## src/rtl/ssd_scan_if.sv

```systemverilog
// ssd_scan_if -- bundle between the game logic and the seven-segment scanner.
//   master : game-side view; drives load/hex_in/dp_in/dig_en and observes the pins
//   slave  : scanner-side view; samples the load request and drives the pins
// Signals:
//   load       1-cycle strobe capturing hex_in/dp_in/dig_en into the pending buffer
//   hex_in     16-bit value, digit0=[15:12] (leftmost) .. digit3=[3:0]
//   dp_in      per-digit decimal point request, 1=lit
//   dig_en     per-digit enable, 1=shown
//   seg        active-low segments, seg[0]=a .. seg[6]=g
//   dp         active-low decimal point
//   an         active-low anode enables, an[0]=leftmost
//   frame_done 1-cycle pulse after each frame boundary
interface ssd_scan_if;
  logic        load;
  logic [15:0] hex_in;
  logic [3:0]  dp_in;
  logic [3:0]  dig_en;
  logic [6:0]  seg;
  logic        dp;
  logic [3:0]  an;
  logic        frame_done;

  modport master (
    output load, hex_in, dp_in, dig_en,
    input  seg, dp, an, frame_done
  );

  modport slave (
    input  load, hex_in, dp_in, dig_en,
    output seg, dp, an, frame_done
  );
endinterface

```

## src/rtl/ssd_scan_ctrl.sv

```systemverilog
// ssd_scan_ctrl -- four-digit common-anode seven-segment scan controller.
// Time-multiplexes the shared segment bus over an[3:0]. A 16-bit hex value plus
// per-digit enable and DP bits are double-buffered: load writes the pending
// buffer, and pending is promoted to active only at a frame boundary.
// Ports:
//   clk    single clock, all state on posedge
//   reset  synchronous, active-high
//   bus    ssd_scan_if.slave (load/hex_in/dp_in/dig_en in, seg/dp/an/frame_done out)
// Parameters:
//   REFRESH_DIV  cycles per digit slot (>= 2)
//   DEAD_CYCLES  blanked cycles at the start of each slot (< REFRESH_DIV)
// Configuration macro:
//   SSD_DEADTIME_EN  when defined, the first DEAD_CYCLES pin-cycles of every slot
//                    are blanked (anti-ghosting); otherwise DEAD_CYCLES is ignored.
module ssd_scan_ctrl #(
  parameter int REFRESH_DIV = 16,
  parameter int DEAD_CYCLES = 2
) (
  input  logic       clk,
  input  logic       reset,
  ssd_scan_if.slave  bus
);

  localparam int CNT_W = (REFRESH_DIV > 1) ? $clog2(REFRESH_DIV) : 1;
  localparam logic [CNT_W-1:0] SLOT_TC = CNT_W'(REFRESH_DIV - 1);
  localparam logic [CNT_W-1:0] DEAD_TC = CNT_W'(DEAD_CYCLES);

`ifdef SSD_DEADTIME_EN
  localparam logic DT_EN = 1'b1;
`else
  localparam logic DT_EN = 1'b0;
`endif

  // Active-low {g..a} pattern for one hex nibble.
  function automatic logic [6:0] seg_decode(input logic [3:0] nib);
    logic [6:0] pat;
    case (nib)
      4'h0:    pat = 7'b1000000;
      4'h1:    pat = 7'b1111001;
      4'h2:    pat = 7'b0100100;
      4'h3:    pat = 7'b0110000;
      4'h4:    pat = 7'b0011001;
      4'h5:    pat = 7'b0010010;
      4'h6:    pat = 7'b0000010;
      4'h7:    pat = 7'b1111000;
      4'h8:    pat = 7'b0000000;
      4'h9:    pat = 7'b0010000;
      4'hA:    pat = 7'b0001000;
      4'hB:    pat = 7'b0000011;
      4'hC:    pat = 7'b1000110;
      4'hD:    pat = 7'b0100001;
      4'hE:    pat = 7'b0000110;
      4'hF:    pat = 7'b0001110;
      default: pat = 7'h7F;
    endcase
    return pat;
  endfunction

  logic [CNT_W-1:0] slot_cnt_r;
  logic [1:0]       idx_r;
  logic [15:0]      act_hex_r, pend_hex_r;
  logic [3:0]       act_dp_r,  pend_dp_r;
  logic [3:0]       act_en_r,  pend_en_r;
  logic             pend_r;

  logic [6:0] seg_r;
  logic       dp_r;
  logic [3:0] an_r;
  logic       frame_done_r;

  logic       tc_s;
  logic       boundary_s;
  logic [3:0] nib_s;
  logic       show_s;
  logic [6:0] seg_nxt_s;
  logic       dp_nxt_s;
  logic [3:0] an_nxt_s;

  assign tc_s       = (slot_cnt_r == SLOT_TC);
  assign boundary_s = tc_s && (idx_r == 2'd3);

  // Slot counter and digit index: the index steps once per slot and wraps every frame.
  always_ff @(posedge clk) begin
    if (reset) begin
      slot_cnt_r <= '0;
      idx_r      <= 2'd0;
    end else if (tc_s) begin
      slot_cnt_r <= '0;
      idx_r      <= idx_r + 2'd1;
    end else begin
      slot_cnt_r <= slot_cnt_r + CNT_W'(1);
    end
  end

  // Double buffer: promotion uses the old pending value even when a load
  // lands on the boundary cycle; that load then stays pending for next frame.
  always_ff @(posedge clk) begin
    if (reset) begin
      act_hex_r  <= 16'h0000;
      act_dp_r   <= 4'h0;
      act_en_r   <= 4'h0;
      pend_hex_r <= 16'h0000;
      pend_dp_r  <= 4'h0;
      pend_en_r  <= 4'h0;
      pend_r     <= 1'b0;
    end else begin
      if (boundary_s && pend_r) begin
        act_hex_r <= pend_hex_r;
        act_dp_r  <= pend_dp_r;
        act_en_r  <= pend_en_r;
      end
      if (bus.load) begin
        pend_hex_r <= bus.hex_in;
        pend_dp_r  <= bus.dp_in;
        pend_en_r  <= bus.dig_en;
        pend_r     <= 1'b1;
      end else if (boundary_s) begin
        pend_r <= 1'b0;
      end
    end
  end

  // Next pin values for the current digit; blanked if disabled or in dead time.
  always_comb begin
    nib_s = 4'h0;
    case (idx_r)
      2'd0:    nib_s = act_hex_r[15:12];
      2'd1:    nib_s = act_hex_r[11:8];
      2'd2:    nib_s = act_hex_r[7:4];
      2'd3:    nib_s = act_hex_r[3:0];
      default: nib_s = 4'h0;
    endcase
    show_s = act_en_r[idx_r] && !(DT_EN && (slot_cnt_r < DEAD_TC));
    if (show_s) begin
      an_nxt_s  = ~(4'b0001 << idx_r);
      seg_nxt_s = seg_decode(nib_s);
      dp_nxt_s  = ~act_dp_r[idx_r];
    end else begin
      an_nxt_s  = 4'b1111;
      seg_nxt_s = 7'h7F;
      dp_nxt_s  = 1'b1;
    end
  end

  // Pin registers: every output comes straight from a flop, so an cannot glitch.
  always_ff @(posedge clk) begin
    if (reset) begin
      an_r         <= 4'b1111;
      seg_r        <= 7'h7F;
      dp_r         <= 1'b1;
      frame_done_r <= 1'b0;
    end else begin
      an_r         <= an_nxt_s;
      seg_r        <= seg_nxt_s;
      dp_r         <= dp_nxt_s;
      frame_done_r <= boundary_s;
    end
  end

  assign bus.an         = an_r;
  assign bus.seg        = seg_r;
  assign bus.dp         = dp_r;
  assign bus.frame_done = frame_done_r;

endmodule

```

## src/flat_wrapper.sv

```systemverilog
// flat-port wrapper written by rule: the top's interface ports become plain ports
module ssd_scan_ctrl_flat 
#(
  parameter int REFRESH_DIV = 16,
  parameter int DEAD_CYCLES = 2
)
  (clk, reset, bus_load, bus_hex_in, bus_dp_in, bus_dig_en, bus_seg, bus_dp, bus_an, bus_frame_done);
  ssd_scan_if bus_i ();
  input  logic clk;
  input  logic reset;
  input wire logic [$bits(bus_i.load)-1:0] bus_load;
  input wire logic [$bits(bus_i.hex_in)-1:0] bus_hex_in;
  input wire logic [$bits(bus_i.dp_in)-1:0] bus_dp_in;
  input wire logic [$bits(bus_i.dig_en)-1:0] bus_dig_en;
  output wire logic [$bits(bus_i.seg)-1:0] bus_seg;
  output wire logic [$bits(bus_i.dp)-1:0] bus_dp;
  output wire logic [$bits(bus_i.an)-1:0] bus_an;
  output wire logic [$bits(bus_i.frame_done)-1:0] bus_frame_done;
  assign bus_i.load = bus_load;
  assign bus_i.hex_in = bus_hex_in;
  assign bus_i.dp_in = bus_dp_in;
  assign bus_i.dig_en = bus_dig_en;
  assign bus_seg = bus_i.seg;
  assign bus_dp = bus_i.dp;
  assign bus_an = bus_i.an;
  assign bus_frame_done = bus_i.frame_done;
  ssd_scan_ctrl #(.REFRESH_DIV(REFRESH_DIV), .DEAD_CYCLES(DEAD_CYCLES)) u_core (.clk(clk), .reset(reset), .bus(bus_i));
endmodule
```

## config.mk

```make
export PLATFORM = ihp-sg13g2
export DESIGN_NAME = ssd_scan_ctrl_flat
export DESIGN_NICKNAME = d
export VERILOG_FILES = /design/src/rtl/ssd_scan_if.sv /design/src/rtl/ssd_scan_ctrl.sv /design/src/flat_wrapper.sv
export SDC_FILE = /design/constraint.sdc
export NUM_CORES = 1
export LEC_CHECK = 0
export BUFFER_PORTS_ARGS = -buffer_cell sg13g2_buf_1
export CORE_UTILIZATION = 34
export CTS_CLUSTER_SIZE = 4
export DETAILED_ROUTE_END_ITERATION = 10
export GPL_ROUTABILITY_DRIVEN = 0
export GPL_TIMING_DRIVEN = 0
export PLACE_DENSITY_LB_ADDON = 0.3
export SETUP_SLACK_MARGIN = 0.05
export SYNTH_ARGS = -nofsm -noshare
export SYNTH_HDL_FRONTEND = slang
export SYNTH_SLANG_ARGS = --single-unit
```

## constraint.sdc

```tcl
create_clock -name clk -period 1.8 [get_ports clk]
set_input_delay 0.36 -clock clk [delete_from_list [all_inputs] [get_ports clk]]
set_output_delay 0.36 -clock clk [all_outputs]
set_load 0.02 [all_outputs]
```

# == Word level (Yosys, flattened, before mapping) ==
# Memories as Yosys holds them, arrays and structs flattened. A register that Yosys moved wholly into a read port is not among the register bits.
# Index checks and enable logic that the tools add are counted.
# totals
ff_bits,61
mem_bits_ro,112
in_bits,27
output_inout_bits,13
wordCells,37
memories,1
# mem_list
memory,depth,width,read_ports,rd_ports_with_merged_regs,wr,line,text
(name not given),16,7,1,1,0,ssd_scan_ctrl.sv:37,case (nib)
# classes
add_sub_neg,2
n_lt_le_gt_ge,1
n_eq_ne,4
n_shift,1
muxes,7
n_bitwise,3
n_reduce_logical,6
# ops
cell,count
one-hot mux 4 bit (4 select lines),1
"adder 4 x 1 -> 4 bit, second input constant",1
binary-select mux 1 bit (select 2 bit),2
"== test 2 bit, second input constant",2
"== test 4 bit, second input constant",1
two-way mux 1 bit,4
NOT 4 bit,1
OR reduction 2 bit,2
"<< shifter 1 x 2 -> 4 bit, first input constant",1
"< comparator 2 x 3 -> 1 bit, second input constant",1
"adder 2 x 1 -> 2 bit, second input constant",1
"== test 2 x 1 -> 1 bit, second input constant",1
logical AND 1 bit,2
zero test 2 bit,1
NOT 1 bit,2
nonzero test 2 bit,1

# == Depth between registers and ports, before layout ==
# Gate-level depths: netlist of run 1.
# logic_depth
depth_word,4
ltp_mapped,7
ltp_nobuf,4

# == Worst setup path after synthesis of run 1 ==
# OpenSTA, ideal clock, no wires.
# synth_timing
path_type,reg-to-reg
startpoint,register u_core.idx_r[0]
endpoint,register u_core.seg_r[3] (netlist: u_core.bus.seg[3])
setup_ps,136
arrival_time_ps,877
setup_slack_ps,787
stages_incl_launch_ff,6
path_buffers,1
synth_period_minus_slack_ps,1013
path_cell_list,dfrbpq_1 -> buf_16 -> mux4_1 -> nor2b_1 -> o21ai_1 -> nand4_1
# synth_between
elab_chain_len,4
elab_cells_between_ends,9
classes_between,3 x eq/ne; 3 x mux; 1 x bitwise; 2 x reduce/logical
# synth_lines
element,line,text
from (decl),ssd_scan_ctrl.sv:60,logic [1:0] idx_r;
from (signal assigned),ssd_scan_ctrl.sv:89,idx_r <= idx_r + 2'd1;
binary-select mux 1 bit (select 2 bit),ssd_scan_ctrl.sv:133,show_s = act_en_r[idx_r] && !(DT_EN && (slot_cnt_r < DEAD_TC));
two-way mux 1 bit (not written as such),ssd_scan_ctrl.sv:133,
NOT 1 bit (no source line),-,
OR reduction 2 bit (no source line),-,
to (decl),ssd_scan_ctrl.sv:66,logic [6:0] seg_r;
# Parallel ways exist; a longest one is shown, timed or not. The select of a mux whose other input is x is not followed.
# A chain may end at the register's enable or synchronous reset.

# == Worst setup path after layout of run 1 ==
# layout_timing
startpoint,register u_core.idx_r[1]
endpoint,register u_core.act_hex_r[14]
# layout_between
elab_chain_len,3
# layout_lines
element,line,text
== test 2 bit,ssd_scan_ctrl.sv:80,assign boundary_s = tc_s && (idx_r == 2'd3);
logical AND 1 bit,ssd_scan_ctrl.sv:80,
logical AND 1 bit,ssd_scan_ctrl.sv:107,if (boundary_s && pend_r) begin
to (signal assigned),ssd_scan_ctrl.sv:108,act_hex_r <= pend_hex_r;
to (decl),ssd_scan_ctrl.sv:61,"logic [15:0] act_hex_r, pend_hex_r;"
# No other way between the ends.

==> results.yml, run 1 <==
sta:
  final_max_slew_viol_count: 0
  rsz0062_at_grt: "false"
  min_period_ps: 1390
  finClkSkew_ps: 3.18
  worstMarginPinSlew_ps: 230
  setup_violations: 0
  worst_slack_ps: 406
  tns_ps: 0
  period_share_pct: 77.5
  finalHoldViolCount: 0
  drv_fanout: 1
  fmax_mhz: 717
  timing.slew.headroom_pct: 90.8
clocking:
  root_buffer: "buf_4"
  cts_buffers: 17
  hold_buffers: 0
  clock_path_buffers: 2
  numClockSinks: 68
  cts.htree.levels: 4
  cts.clk_slew.worst_paths_ps: 30
  postCtsSetupRepairBufs: 0
  cts_tree: "built"
  postCtsResizedCells: 0
  insertion_delay_ps: 330
logic_synthesis:
  syn_inst: 305
  yosysWarnings: 1
  ys_seq_elements: 68
  ys_seq_area_share_pct: 59.2
  synth.distinct_cells: 25
  postSynthAreaPerCell_um2: 18.5
  netlist_area_um2: 5630
power_and_ir_drop:
  clkPwrFrac_pct: 34.2
  sequentialPowerShare_pct: 62.9
  internal_power_uw: 2770
  p_sw_share_pct: 15.3
  power.switching_uw: 502
  p_total_uw: 3270
  p_per_area_nw_per_um2: 469
  p_comb_share_pct: 2.9
  leakagePower_uw: 0.591
  peakVddDrop_mv: 4.00
setup_path:
  rrSetupSlack_ps: 410
  worstSetupPathType: "reg2reg"
  arrival_ps: 1600
  cp_max_fo: 8
  reg2reg_depth: 8
  critical_path.startpoint: "u_core.idx_r[1]$_SDFFE_PP0P_"
  reg2reg_to: "u_core.act_hex_r[14]$_SDFFE_PP0P_"
  crit_end: "u_core.act_hex_r[14]$_SDFFE_PP0P_"
  rr_startpoint: "u_core.idx_r[1]$_SDFFE_PP0P_"
  startpoint_type: "register"
  cp.required_ps: 2000
  end_kind: "register"
floorplan:
  die_h_um: 164
  rows: 33
  tap_cells: 0
  coreArea_um2: 16000
  die_w_um: 164
  die-area_um2: 26800
  initial_core_util_pct: 35.2
  ios: 40
layout:
  drive_gt1_share_pct: 6.78
  area_delta_synth_final_pct: 24.0
  diodes: 0
  finalCoreUtilization_pct: 43.7
  final_nets: 474
grt:
  antenna_found_initial: 0
  track_usage_pct: 5.43
  grt_max_degree: 17
  grt_overflow: 0
  grt_pass1_vias: 2476
  grt_pass1_wl_um: 15600
detailed_routing:
  vias: 2328
  firstDrtPassIters: 4
  finalWirelength_um: 9850
  drc: 0
  drtIter0Drc: 110
  viasPerCell: 5.09
  ant_nets: 0
  wl_per_cell_um: 21.6
run_status:
  violations: "fanout limit"
  outcome: "complete, but fails checks"
run:
  drv_cap: 0
place:
  preCtsSetupSlack_ps: 385
  io_buffers: 37
  place.detailed.hpwl_um: 7740
hold_path:
  hp-class: "in2reg"
[power by group through the flow]
stage	logic, uW	clock network [uW]	registers (uW)
floorplan	59.8	0	2070
global placement	84.6	0	2080
detailed placement	94.2	0	2080
CTS	94.5	1150	2060
global route	109	1220	2060
finish	94.5	1120	2060
[synth_stat cells, drive strengths merged]
master / instances / share of area, %
inv: 3 / 0.32
nand2: 75 / 9.7
and2: 2 / 0.35
nor2: 11 / 1.5
and4: 2 / 0.58
nand4: 3 / 0.58
a22oi: 1 / 0.19
a21oi: 56 / 9.0
nand3: 6 / 0.97
xnor2: 3 / 0.77
tiehi: 1 / 0.13
mux4: 6 / 4.1
buf: 21 / 4.7
nand2b: 27 / 4.4
nand3b: 2 / 0.45
nor2b: 7 / 1.1
xor2: 3 / 0.77
dfrbpq: 68 / 59
o21ai: 8 / 1.3
[cell families (layout without fill, tap and decap cells)]
kind of cell	after synthesis	count (layout)	share of synthesized area [%]
buffers and inverters	24	109	5.00
DFF	68	68	59.2
and+or+nand+nor	135	135	19.6
xor gates and xnor gates	6	6	1.55
other	1	68	0.129
muxes	6	6	4.06
AOI/OAI and AO/OA	65	65	10.5
[per-layer routing]
layer	track usage, %	vias to the layer above	wire [um]
Metal1	-	1312	-
Metal2	14.0	969	5380
Metal3	8.31	47	4180
Metal5	0	-	0
Metal4	0.0685	0	294
[cell usage in the layout (no fill, tap or decap)]
master    count
inv_2         1
and2_1        1
buf_1        68
nand3b_1      2
o21ai_1       8
and2_2        1
tiehi        68
buf_4         1
buf_8        20
inv_1        14
nand3_1       6
buf_2         4
a22oi_1       1
dfrbpq_1     68
nand4_1       3
nand2_1      75
buf_16        1
xnor2_1       3
nor2_1       10
nand2b_1     27
nor2_2        1
xor2_1        3
a21oi_1      56
mux4_1        6
and4_2        2
nor2b_1       7
[critical path, cell delays in order (launching register included)]
cell and delay [ps]:
dfrbpq_1 210, buf_2 110, buf_1 190, and4_2 250, buf_8 90, buf_8 70, buf_1 170, nand2_1 90
a21oi_1 80
[cell type report]
| cell class | instances | area [um^2] |
|---|---|---|
| Sequential cell | 68 | 3330 |
| Inverter | 3 | 18.1 |
| Clock inverter | 12 | 65.3 |
| Clock buffer | 17 | 392 |
| Fill cell | 984 | 9010 |
| Multi-Input combinational cell | 212 | 2010 |
| Tie cell | 68 | 494 |
| Buffer | 21 | 263 |
| Timing Repair Buffer | 56 | 406 |
[how the worst min path moves through the flow]
stage | from | to | slack, ps | depth (start not counted)
2_1_floorplan | u_core.act_en_r[1]$_SDFFE_PP0P_ | u_core.bus.an[1]$_SDFF_PP1_ | 260 | 1
3_3_place_gp | u_core.act_en_r[1]$_SDFFE_PP0P_ | u_core.bus.an[1]$_SDFF_PP1_ | 280 | 1
3_5_place_dp | u_core.act_en_r[1]$_SDFFE_PP0P_ | u_core.bus.an[1]$_SDFF_PP1_ | 270 | 1
4_1_cts | bus_hex_in[9] | u_core.pend_hex_r[9]$_SDFFE_PP0P_ | 180 | 3
5_1_grt | bus_dig_en[2] | u_core.pend_en_r[2]$_SDFFE_PP0P_ | 160 | 3
6_report | bus_hex_in[1] | u_core.pend_hex_r[1]$_SDFFE_PP0P_ | 190 | 3
[flip-flops by register name, indices dropped and copies added, names as in the netlist, 2 cells and up]
| name | flops |
|---|---|
| u_core.act_dp_r | 4 |
| u_core.act_hex_r | 16 |
| u_core.slot_cnt_r | 4 |
| u_core.bus.seg | 7 |
| u_core.act_en_r | 4 |
| u_core.pend_dp_r | 4 |
| u_core.pend_hex_r | 16 |
| u_core.pend_en_r | 4 |
| u_core.bus.an | 4 |
| u_core.idx_r | 2 |
[stage by stage]
| step | hold WS [ps] | instance area, um^2 | std cells |
|---|---|---|---|
| after floorplan | 257 | 6110 | 372 |
| after global placement | 276 | 6380 | 409 |
| after detailed placement | 274 | 6520 | 428 |
| after CTS | 178 | 6980 | 457 |
| after global routing | 163 | 6980 | 457 |
| final | 194 | 6980 | 457 |
(Power assumes the default switching activity.)
==> inputs of run 2 (changes only) <==
==> constraint.sdc (replaced) <==
create_clock -name clk -period 1.2 [get_ports clk]
set_input_delay 0.24 -clock clk [delete_from_list [all_inputs] [get_ports clk]]
set_output_delay 0.24 -clock clk [all_outputs]
set_load 0.02 [all_outputs]
==> run 2 against run 1 <==
The run still ends with fanout limit unresolved. Clock skew about the same. Cell area up 4.1%. Combinational power is 56% higher. Sequential power increased by 50%. Flip-flop and latch count unchanged. Non-clock buffer count rose by 15. Die area unchanged. Register-to-register slack lost 310 ps. Clock power rose by 51%. Largest cell class unchanged.
==> results.yml, run 2 (synthesis results as in run 1) <==
grt:
  track_usage_pct: 5.47
  grt_pass1_vias: 2487
  antenna_found_initial: 0
  grt_overflow: 0
  grt_pass1_wl_um: 15700
  grt_max_degree: 17
power_and_ir_drop:
  leakagePower_uw: 0.578
  peakVddDrop_mv: 5.66
  p_per_area_nw_per_um2: 678
setup_path:
  end_kind: "register"
  cp.required_ps: 1410
  startpoint_type: "register"
  arrival_ps: 1310
  worstSetupPathType: "reg2reg"
  cp_max_fo: 8
sta:
  final_max_slew_viol_count: 0
  tns_ps: 0
  setup_violations: 0
  finalHoldViolCount: 0
  min_period_ps: 1100
  drv_fanout: 1
  fmax_mhz: 908
  rsz0062_at_grt: "true"
  timing.slew.headroom_pct: 90.9
  worstMarginPinSlew_ps: 228
  period_share_pct: 91.8
  finClkSkew_ps: 3.19
place:
  place.detailed.hpwl_um: 7740
  dpl_cell_area_um2: 6520
  io_buffers: 37
floorplan:
  die-area_um2: 26800
  die_h_um: 164
  initial_core_util_pct: 35.2
  die_w_um: 164
  tap_cells: 0
  rows: 33
  ios: 40
  coreArea_um2: 16000
layout:
  drive_gt1_share_pct: 11.2
  finalCoreUtilization_pct: 45.4
  diodes: 0
  layout_common_cells: "74 x buf_1, 72 x nand2_1, 68 x tiehi"
  design_area_um2: 7260
  area_delta_synth_final_pct: 29.0
  final_nets: 489
  final_common_cell: "buf_1"
detailed_routing:
  wl_per_cell_um: 21.6
  vias: 2417
  viasPerCell: 5.12
  drtIter0Drc: 99
  firstDrtPassIters: 4
  drc: 0
  finalWirelength_um: 10200
  ant_nets: 0
clocking:
  cts_tree: "built"
  cts_buffers: 17
  root_buffer: "buf_4"
  cts.htree.levels: 4
  insertion_delay_ps: 330
  numClockSinks: 68
  cts.clk_slew.worst_paths_ps: 30
  clock_path_buffers: 2
hold_path:
  hp-class: "in2reg"
run:
  drv_cap: 0
run_status:
  outcome: "complete, but fails checks"
  violations: "fanout limit"
-- run 2: area by class of cell --
type / count / area (um^2)
timing repair buffer: 71 / 624
buffer: 21 / 285
multi-input combinational: 212 / 2040
tie: 68 / 494
clock buffer: 17 / 392
fill: 976 / 8730
inverter: 3 / 18.1
sequential: 68 / 3340
clock inverter: 12 / 65.3
-- run 2: worst max-delay path: stages (launching register included) --
cell and delay, ps:
dfrbpq_2 210, and4_2 200, and4_2 200, buf_8 90
buf_8 70, buf_8 80, nand2_1 70, a21oi_2 60
-- run 2: per-layer routing --
layer | routed length [um] | global-route usage, %
Metal2 | 5680 | 14.1
Metal3 | 4270 | 8.37
Metal4 | 233 | 0.0685
Metal5 | 0 | 0
-- run 2: final timing paths --
kind	startpoint	to	slack, ps	depth (start not counted)
max	u_core.slot_cnt_r[1]$_SDFF_PP0_	u_core.act_hex_r[14]$_SDFFE_PP0P_	100	7
min	bus_dp_in[3]	u_core.pend_dp_r[3]$_SDFFE_PP0P_	70	3
max reg2reg	u_core.slot_cnt_r[1]$_SDFF_PP0_	u_core.act_hex_r[14]$_SDFFE_PP0P_	100	7
min reg2reg	u_core.act_en_r[1]$_SDFFE_PP0P_	u_core.bus.an[1]$_SDFF_PP1_	280	1
-- run 2: power breakdown --
group          internal (uW)  switching [uW]  total (uW)
Combinational           56.5            90.7         147
Clock                   1030             651        1690
Sequential              3070            19.4        3090
-- run 2: what timing repair did --
action | CTS | global route
resized for setup | 17 | 18
pin swaps | 2 | 3
hold buffers | 0 | 0
cloned | 0 | 0
endpoints found under the hold margin | 0 | 0
endpoints found under the setup margin | 28 | 24
setup buffers | 3 | 12
-- run 2: stage by stage --
stage	setup slack, ps	hold slack [ps]	power [uW]	std cells
global placement	86.1	276	3240	409
floorplan	187	257	3200	372
global route	39.1	43.6	5090	472
detailed placement	-215	274	3260	428
finish	98.9	73.8	4920	472
CTS	50.2	58.4	4950	460
